==> src/rtl/irrigation_zone_timer.sv <==
// irrigation_zone_timer: per-zone irrigation countdown with shared 1 s prescaler and clear arbitration
module irrigation_zone_timer #(
    parameter int CHANNELS = 2,
    parameter int DUR_W    = 8,
    parameter int TICK_DIV = 50000000
) (
    input  logic                      i_clock,
    input  logic                      i_reset,
    input  logic [CHANNELS-1:0]       i_irrigation_on,
    input  logic [CHANNELS-1:0]       i_irrigation_switch_pulse,
    input  logic [CHANNELS-1:0]       i_conflicting_values,
    input  logic                      i_forced_reset_from_button,
    input  logic [CHANNELS*DUR_W-1:0] i_duration,
    output logic [CHANNELS-1:0]       o_running,
    output logic [CHANNELS-1:0]       o_expired,
    output logic [CHANNELS*DUR_W-1:0] o_remaining,
    output logic [CHANNELS-1:0]       o_timer_reset,
    output logic                      o_tick
);
    localparam int CNT_W = $clog2(TICK_DIV);
    typedef enum logic [1:0] {IDLE, RUN, DONE} state_t;
    logic [CNT_W-1:0] r_cnt;
    logic             w_tick;
    assign w_tick = r_cnt == CNT_W'(TICK_DIV - 1);
    assign o_tick = w_tick;
    // shared free-running prescaler, only reset restarts it
    always_ff @(posedge i_clock) begin
        if (i_reset) r_cnt <= '0;
        else         r_cnt <= w_tick ? '0 : r_cnt + CNT_W'(1);
    end
    for (genvar i = 0; i < CHANNELS; i++) begin : g_ch
        state_t           r_state, w_next;
        logic [DUR_W-1:0] r_rem, w_rem_next, w_dur;
        logic             r_exp, w_exp_next, r_trst, w_clr;
        assign w_dur = i_duration[i*DUR_W +: DUR_W];
        assign w_clr = ~i_irrigation_on[i] | ~i_forced_reset_from_button
                     | i_conflicting_values[i] | i_irrigation_switch_pulse[i];
        // next state: clear always beats tick/expiry; load only from IDLE
        always_comb begin
            w_next     = r_state;
            w_rem_next = r_rem;
            w_exp_next = 1'b0;
            case (r_state)
                IDLE: if (!w_clr) begin
                    w_rem_next = w_dur;
                    w_next     = |w_dur ? RUN : DONE;
                    w_exp_next = ~|w_dur;
                end
                RUN: if (w_clr) begin
                    w_next     = IDLE;
                    w_rem_next = '0;
                end else if (w_tick) begin
                    w_rem_next = r_rem - DUR_W'(1);
                    w_next     = r_rem == DUR_W'(1) ? DONE : RUN;
                    w_exp_next = r_rem == DUR_W'(1);
                end
                DONE: w_next = w_clr ? IDLE : DONE;
                default: begin
                    w_next     = IDLE;
                    w_rem_next = '0;
                end
            endcase
        end
        // channel state, counter, expiry pulse and registered clear
        always_ff @(posedge i_clock) begin
            if (i_reset) begin
                r_state <= IDLE;
                r_rem   <= '0;
                r_exp   <= 1'b0;
                r_trst  <= 1'b0;
            end else begin
                r_state <= w_next;
                r_rem   <= w_rem_next;
                r_exp   <= w_exp_next;
                r_trst  <= w_clr;
            end
        end
        assign o_running[i]                 = r_state == RUN;
        assign o_expired[i]                 = r_exp;
        assign o_timer_reset[i]             = r_trst;
        assign o_remaining[i*DUR_W +: DUR_W] = r_rem;
    end
endmodule

==> config.mk <==
export PLATFORM = ihp-sg13g2
export DESIGN_NAME = irrigation_zone_timer
export DESIGN_NICKNAME = d
export VERILOG_FILES = /design/src/rtl/irrigation_zone_timer.sv
export SDC_FILE = /design/constraint.sdc
export NUM_CORES = 1
export LEC_CHECK = 0
export BUFFER_PORTS_ARGS = -buffer_cell sg13g2_buf_1
export CAP_MARGIN = 20
export CORE_AREA = 20 20 134 137
export CTS_CLUSTER_DIAMETER = 200
export CTS_CLUSTER_SIZE = 8
export DETAILED_ROUTE_END_ITERATION = 7
export DIE_AREA = 0 0 154 157
export SLEW_MARGIN = 20
export SYNTH_ARGS = -nofsm -noshare
export SYNTH_HDL_FRONTEND = slang
export SYNTH_SLANG_ARGS = --single-unit
==> constraint.sdc <==
create_clock -name i_clock -period 1.5 [get_ports i_clock]
set_input_delay 0.15 -clock i_clock [delete_from_list [all_inputs] [get_ports i_clock]]
set_output_delay 0.15 -clock i_clock [all_outputs]
set_load 0.05 [all_outputs]
==> impl_metrics.ini, run 1 <==
[cts]
clkSinkCount = 50
cts_tree = built
clock-root-buffer = buf_4
clkLatencyLatePin_ns = 0.23
cts_max_level = 3
path_clk_slew_ns = 0.05
cts_buffers = 9
clk_path_buf_depth = 2

[drt]
via_per_inst = 5.65
wire_per_inst_um = 21.1
wirelength_um = 9790
detail-route-antenna-nets = 0
drt_iter0_drc = 181
drc_errors = 0
vias = 2627
drt_first_pass_iters = 4

[global_routing]
use_metal2_pct = 14.8
antenna_found_initial = 0
grt_util_metal3_pct = 8.27
grt_pass1_vias = 2591
grt_max_degree = 9
busiest_layer = Metal2
use_metal4_pct = 0
gr-total-overflow = 0
grt_pass1_wl_um = 15400
grt_util_all_layers_pct = 5.54

[timing]
slew_headroom_pct = 87.4
setup_viol_count_final = 0
fmax_mhz = 684
post-route-period-util_pct = 97.4
clock_skew_ns = 0.00528
hold_ws_ns = 0.114
setup_ws_ns = 0.0386
rsz0062_at_grt = yes
hold_viol = 0
final_max_slew_viol_count = 0
worst_slew_pin_slew_ns = 0.317
period_needed_ns = 1.46
drv_fanout = 0

[worst_hold_path]
hp-class = primary input to register
worstHoldStart = i_reset
hold_depth = 2
holdPathEnd = r_cnt[4]

[final_layout]
final_net_count = 486
diodes = 0
fillers = 782
utilization_pct = 48.6
instances_no_fill = 465
drive_gt1_share_pct = 6.88
syn_to_final_growth_pct = 22.9

[placed_design]
globalplace.congestion = 0.498
place_ws_ns = -0.0406
portBuffers = 47
hpwl_um = 7470
dp_cells = 433

[synth]
synth_area_um2 = 5100
synthCells = 323
synth_seq_cells = 50
ys_warn_count = 1
ys_seq_area_share_pct = 48.0
synthFlopType = dfrbpq_1
synth.most_common_cell = dfrbpq_1
synth_top_area_share_pct = 48.0
synth_cell_types = 32
synth_top_area_cell = dfrbpq_1
avgSynthCellArea_um2 = 15.8
synth_common_cells = dfrbpq_1, nor2_1, nand2_1
synth_area_leaders = dfrbpq_1, nor2_1, xor2_1, nand2_1, nand3_1

[setup_path]
critPathSlowestCell = or4_1
path_cells = nand4_1 -> or4_1 -> or4_1 -> buf_8 -> a21oi_2 -> buf_1 -> nand2b_1 -> a21oi_2
endpoint_kind = register
cp_max_fo = 7
r2r_slack_ns = 0.04
reg2reg_depth = 8
worstSetupPathType = register to register
rr_endpoint = g_ch[1].r_rem[6]
worstSetupStartpointType = register
reg2reg_from = r_cnt[15]
arrival_ns = 1.57
crit_path_start = r_cnt[15]
critPathMaxStageDelay_ns = 0.24
cp.required_ns = 1.61

[floorplan]
start_util_pct = 39.5
core_area_um2 = 12900
n_tap_cell = 0
dieArea_um2 = 24200
core.rowCount = 30
dieHeight_um = 157
pin_count = 48
die_x_um = 154

[pwr]
power.density_nw_per_um2 = 410
leakagePower_uw = 0.432
vdd.ir_drop.worst_mv = 3.90

[run_status]
status = finished clean

[run]
maxCapViolations = 0
[state kept, by name, indices dropped and copies added, names as in the netlist]
signal and flops:
g_ch.r_exp 2, g_ch.r_state 4, g_ch.r_trst 2, g_ch.r_rem 16
r_cnt 26
[cell families after synthesis]
| logic type | after synthesis | share of synthesized area, % |
|---|---|---|
| other | 1 | 0.142 |
| buffers and inverters | 23 | 3.24 |
| DFF | 50 | 48.0 |
| muxes | 2 | 0.712 |
| and+or+nand+nor | 178 | 31.7 |
| AOI/OAI and AO/OA | 41 | 8.17 |
| xor gates and xnor gates | 28 | 7.97 |
[critical path: cells and delay by family, from the launching register on]
kind | cells | cell delay [ns]
AO/OA/AOI/OAI | 2 | 0.21
buffers and inverters | 2 | 0.22
flip-flops | 1 | 0.20
AND/OR/NAND/NOR | 4 | 0.71
[where the power goes]
part	internal [uW]	switching, uW
logic	63.5	129
clock network	233	301
registers	1820	14.8
total	2120	445
[area by class of cell]
cell class	count	area, um^2	area share [%]
clock buffer	9	131	2.08
clock inverter	6	32.7	0.521
inverter	10	56.2	0.898
multi-input combinational	249	2510	40.0
sequential	50	2460	39.2
tie	50	363	5.79
timing repair buffer	91	720	11.5
[through the flow]
| stage | cell area, um^2 | total power, uW | TNS [ns] |
|---|---|---|---|
| 3_3_place_gp | 5910 | 2050 | 0 |
| 3_5_place_dp | 5910 | 2050 | -0.331 |
| 6_report | 6270 | 2570 | 0 |
| 5_1_grt | 6270 | 2650 | -0.154 |
| 4_1_cts | 6110 | 2580 | 0 |
| 2_1_floorplan | 5460 | 1990 | 0 |
[layer usage]
layer / routed length (um) / vias up
Metal5: 0 / -
Metal4: 336 / 0
Metal3: 4220 / 73
Metal2: 5230 / 1153
Metal1: - / 1401
[repair_timing]
action | CTS | global route
setup buffers | 5 | 12
setup endpoints to repair | 31 | 34
pin swaps | 3 | 9
gates resized for setup | 0 | 14
hold buffers | 0 | 0
[layout by cell type, fill, tap and decap left out, drive strengths merged, types with 10 or more instances in the layout]
cell type	instances
buf	100
tiehi	50
dfrbpq	50
nor2	49
nand2	30
nand3	24
xor2	19
inv	16
nor3	15
a21oi	15
a22oi	14
nor4	14
nand4	10
o21ai	10
[how the worst max path moves through the flow]
stage	endpoint	slack (ns)	cells after the start
3_5_place_dp	g_ch[1].r_rem[3]	-0.04	6
6_report	g_ch[1].r_rem[6]	0.04	8
4_1_cts	g_ch[1].r_rem[3]	0.01	7
2_1_floorplan	g_ch[1].r_rem[5]	0.12	8
5_1_grt	g_ch[1].r_rem[4]	-0.04	8
3_3_place_gp	g_ch[1].r_rem[3]	0.03	6
Power figures use the tool's default switching activity.
==> inputs of run 2 (changes only) <==
ABC_AREA = 1   (was not set)
CORE_AREA = 20 20 131 134   (was 20 20 134 137)
DIE_AREA = 0 0 151 154   (was 0 0 154 157)
==> impl_metrics.ini, run 2 <==
[run_status]
status = finished clean

[setup_path]
path_cells = nand3_1 -> nor3_2 -> nand4_1 -> nor3_2 -> nand4_1 -> nor3_2 -> buf_8 -> nand3_1 -> nand2_1 -> nor2b_2
rr_endpoint = r_cnt[25]
reg2reg_from = r_cnt[1]
worstSetupPathType = register to register
critPathMaxStageDelay_ns = 0.20
cp_max_fo = 8
cp_common_cell = nor3_2
critPathSlowestCell = dfrbpq_1
endpoint_kind = register
r2r_slack_ns = 0.0004
worstSetupStartpointType = register
arrival_ns = 1.62
reg2reg_depth = 10
cp.required_ns = 1.62

[final_layout]
drive_gt1_share_pct = 8.24
fillers = 722
largestRegisters = r_cnt: 26 flops, g_ch.r_rem: 16 flops, g_ch.r_state: 4 flops
syn_to_final_growth_pct = 23.4
instances_no_fill = 461
final_net_count = 482
largest_register_ffs = 26
diodes = 0
utilization_pct = 49.1
final_common_cell = buf_1
top_register = r_cnt
mostFrequentLayoutCells = buf_1, dfrbpq_1, tiehi

[synth]
ys_seq_area_share_pct = 50.9
synthCells = 330
synth_seq_cells = 50
synthFlopType = dfrbpq_1
synth.most_common_cell = dfrbpq_1
ys_warn_count = 1
synth_top_area_share_pct = 50.9
synth_top_area_cell = dfrbpq_1
avgSynthCellArea_um2 = 14.6
synth_area_leaders = dfrbpq_1, nor2_1, nor3_1, inv_1, nand2_1
synth_area_um2 = 4820
synth_common_cells = dfrbpq_1, nor2_1, inv_1
synth_cell_types = 22

[timing]
final_max_slew_viol_count = 0
period_needed_ns = 1.50
slew_headroom_pct = 90.9
drv_fanout = 0
worst_slew_pin_slew_ns = 0.229
clock_skew_ns = 0.00831
post-route-period-util_pct = 100
hold_ws_ns = 0.0918
rsz0062_at_grt = yes
setup_viol_count_final = 0
fmax_mhz = 667
setup_ws_ns = 0.000388
hold_viol = 0

[global_routing]
grt_pass1_wl_um = 13700
grt_max_degree = 9
grt_util_all_layers_pct = 5.20
antenna_found_initial = 0
gr-total-overflow = 0
grt_pass1_vias = 2421

[cts]
path_clk_slew_ns = 0.05
cts_tree = built
clock-root-buffer = buf_4
cts_buffers = 9
clk_path_buf_depth = 2
clkSinkCount = 50
clkLatencyLatePin_ns = 0.24
cts_max_level = 3
postCtsHoldBufs = 0

[worst_hold_path]
hold_depth = 2
worstHoldStart = i_reset
holdPathEnd = g_ch[1].r_state[0]
hp-class = primary input to register

[floorplan]
start_util_pct = 39.8
core_area_um2 = 12100
n_tap_cell = 0
dieArea_um2 = 23300
pin_count = 48
die_x_um = 151
core.rowCount = 29
dieHeight_um = 154

[pwr]
power.density_nw_per_um2 = 449
p_clk_share_pct = 19.8
p_seq_share_pct = 70.0
combPwrFrac_pct = 10.2
swShare_pct = 18.7
p_int_uw = 2170
leakagePower_uw = 0.405
p_switching_uw = 497
vdd.ir_drop.worst_mv = 2.93

[drt]
drt_first_pass_iters = 4
dr_wl_metal4_um = 110
vias = 2380
wirelength_um = 8560
via_per_inst = 5.16
drc_errors = 0
detail-route-antenna-nets = 0
wl_metal2_um = 4650
wl_metal3_um = 3790
drt_iter0_drc = 116
wire_per_inst_um = 18.6

[placed_design]
place_ws_ns = -0.0204
portBuffers = 47
globalplace.congestion = 0.542
hpwl_um = 6910
dp_cells = 440

[run]
maxCapViolations = 0
-- run 2: cell count changes after synthesis, sizes merged, moves of 5 or more --
| cell | previous run | this run |
|---|---|---|
| xor2 | 19 | 2 |
| o21ai | 10 | 20 |
| and2 | 9 | 2 |
| inv | 10 | 46 |
| a21oi | 15 | 22 |
| nor4 | 14 | 4 |
| a22oi | 14 | 19 |
| nand3 | 24 | 5 |
| nor3 | 15 | 34 |
-- run 2: cell type report --
class,count,area [um^2],area share [%]
Clock inverter,6,32.7,0.549
Tie cell,50,363,6.11
Multi-Input combinational cell,222,2070,34.8
Timing Repair Buffer,78,644,10.8
Clock buffer,9,131,2.20
Sequential cell,50,2450,41.2
Inverter,46,258,4.33
-- run 2: routing by layer --
metal,GRT usage (%),share of wire [%]
Metal3,8.66,44
Metal4,0,1.3
Metal5,0,0.094
Metal2,12.5,54
-- run 2: timing repair --
action | 4_1_cts | 5_1_grt
pin swaps | 1 | 7
setup endpoints to repair | 4 | 32
resized for setup | 2 | 20
setup buffers | 1 | 5
cloned | 0 | 0
-- run 2: cell families after synthesis --
logic type | share of synthesized area [%]
other cells | 0.151
buf+inv | 6.86
xor+xnor | 3.01
compound gates | 12.2
flops | 50.9
simple gates | 26.9
-- run 2: worst max-delay path by stage --
stage	from	endpoint	slack, ns	cells past startpoint
floorplan	r_cnt[0]	r_cnt[25]	-0.02	9
global placement	r_cnt[1]	r_cnt[25]	0.03	9
detailed placement	r_cnt[1]	r_cnt[25]	-0.02	9
CTS	r_cnt[1]	r_cnt[25]	0.002	10
global route	r_cnt[2]	r_cnt[25]	-0.10	10
finish	r_cnt[1]	r_cnt[25]	0.0004	10
-- run 2: metrics by stage --
step                      total power (uW)  TNS [ns]  instance area (um^2)
after global placement                2150         0                  5630
final                                 2670         0                  5940
after floorplan                       2080   -0.0249                  5170
after global routing                  2770     -1.04                  5940
after detailed placement              2150   -0.0230                  5630
after CTS                             2680         0                  5820
-- run 2: power by group through the flow --
stage / registers [uW] / clock network (uW) / logic [uW]
6_report: 1870 / 527 / 273
3_5_place_dp: 1890 / 0 / 262
4_1_cts: 1870 / 553 / 263
2_1_floorplan: 1930 / 0 / 149
5_1_grt: 1870 / 599 / 302
3_3_place_gp: 1890 / 0 / 259
-- run 2: critical path: cells and delay by family, from the launching register on --
kind                   cells  cell delay [ns]
buffers and inverters      1             0.11
DFF                        1             0.20
and+or+nand+nor            9             1.07
==> inputs of run 3 (changes only) <==
==> constraint.sdc (replaced) <==
create_clock -name i_clock -period 1.5 [get_ports i_clock]
set_input_delay 0.3 -clock i_clock [delete_from_list [all_inputs] [get_ports i_clock]]
set_output_delay 0.3 -clock i_clock [all_outputs]
set_load 0.05 [all_outputs]
==> impl_metrics.ini, run 3 (synthesized netlist as in run 2, its figures left out) <==
[global_routing]
grt_pass1_wl_um = 14300
grt_pass1_vias = 2483
grt_util_all_layers_pct = 5.40
grt_max_degree = 9
gr-total-overflow = 0
antenna_found_initial = 0

[floorplan]
core_area_um2 = 12100
core.rowCount = 29
n_tap_cell = 0
dieHeight_um = 154
pin_count = 48
die_x_um = 151
start_util_pct = 39.8
dieArea_um2 = 23300

[cts]
cts_max_level = 3
path_clk_slew_ns = 0.05
postCtsHoldBufs = 0
clk_path_buf_depth = 2
clkSinkCount = 50
clock-root-buffer = buf_4
cts_buffers = 9
clkLatencyLatePin_ns = 0.23
cts_tree = built

[drt]
wirelength_um = 8950
wl_metal2_um = 4820
vias = 2419
drt_first_pass_iters = 5
drt_iter0_drc = 128
wire_per_inst_um = 18.9
via_per_inst = 5.10
wl_metal3_um = 4010
dr_wl_metal4_um = 126
detail-route-antenna-nets = 0
drc_errors = 0

[final_layout]
final_net_count = 495
design_area_um2 = 6120
syn_to_final_growth_pct = 27.1
top_register = r_cnt
instances_no_fill = 474
diodes = 0
final_common_cell = buf_1
mostFrequentLayoutCells = buf_1, tiehi, inv_1, dfrbpq_1, nor2_1
largest_register_ffs = 26
largestRegisters = r_cnt: 26 flops, g_ch.r_rem: 16 flops, g_ch.r_state: 4 flops
drive_gt1_share_pct = 10.5

[timing]
fmax_mhz = 670
clock_skew_ns = 0.00657
post-route-period-util_pct = 99.6
hold_ws_ns = 0.262
final_max_slew_viol_count = 0
drv_fanout = 0
period_needed_ns = 1.49
worst_slew_pin_slew_ns = 0.233
rsz0062_at_grt = yes
hold_viol = 0
slew_headroom_pct = 90.7
setup_viol_count_final = 0

[pwr]
combPwrFrac_pct = 10.4
p_seq_share_pct = 69.8
vdd.ir_drop.worst_mv = 6.96
p_switching_uw = 501
p_clk_share_pct = 19.8
swShare_pct = 18.7
power_uw = 2680
power.density_nw_per_um2 = 437
p_int_uw = 2170
leakagePower_uw = 0.395

[run_status]
status = finished clean

[setup_path]
arrival_ns = 1.61
worstSetupPathType = register to register
cp.required_ns = 1.61
worstSetupStartpointType = register
cp_max_fo = 7
endpoint_kind = register

[placed_design]
hpwl_um = 6920
globalplace.congestion = 0.540
dp_cells = 441
portBuffers = 47
placed_area_um2 = 5660

[run]
maxCapViolations = 0

[worst_hold_path]
hp-class = primary input to register
-- run 3: worst paths after layout --
kind / startpoint / end / slack, ns / cells after the start
setup reg to reg: r_cnt[0] / r_cnt[25] / 0.007 / 10
setup / recovery: r_cnt[0] / r_cnt[25] / 0.007 / 10
hold / removal: i_reset / g_ch[1].r_state[0] / 0.26 / 2
hold reg to reg: g_ch[0].r_state[1] / g_ch[0].r_exp / 0.30 / 1
-- run 3: area by class of cell --
type | instances | area, um^2
clock buffer | 9 | 131
clock inverter | 6 | 32.7
fill | 729 | 5980
inverter | 46 | 261
multi-input combinational | 222 | 2100
sequential | 50 | 2450
tie | 50 | 363
timing repair buffer | 91 | 782
-- run 3: critical path: stages (launching register included) --
cell and delay, ns:
dfrbpq_2 0.19, nand3_1 0.13, nor3_2 0.11, nand4_1 0.16, nor3_2 0.14, nand4_1 0.16, nor3_2 0.12, buf_8 0.11
nand3_1 0.09, nand2_1 0.05, nor2b_2 0.10
-- run 3: routing by layer --
metal	part of all wire, %	GRT usage (%)	vias to the layer above
Metal5	0	0	-
Metal4	1.4	0	0
Metal2	54	13.0	1023
Metal3	45	8.95	22
Metal1	-	-	1374
-- run 3: power groups by stage --
stage | combinational, uW | clock (uW) | sequential, uW
final | 279 | 529 | 1870
after CTS | 271 | 555 | 1870
after global placement | 261 | 0 | 1890
after detailed placement | 263 | 0 | 1890
after floorplan | 149 | 0 | 1930
after global routing | 309 | 600 | 1870
-- run 3: repair_timing --
item,in CTS,in global routing
pin swaps,3,5
setup buffers,7,11
resized for setup,12,24
endpoints found under the hold margin,0,0
endpoints found under the setup margin,19,41
-- run 3: per-stage QoR --
stage | worst slack, ns | TNS (ns) | utilization, %
2_1_floorplan | -0.0249 | -0.0249 | -
3_3_place_gp | 0.0540 | 0 | 46.8
3_5_place_dp | -0.0234 | -0.128 | 46.8
4_1_cts | -0.00585 | -0.00585 | 49.1
5_1_grt | -0.104 | -1.25 | 50.6
6_report | 0.00662 | 0 | 50.6
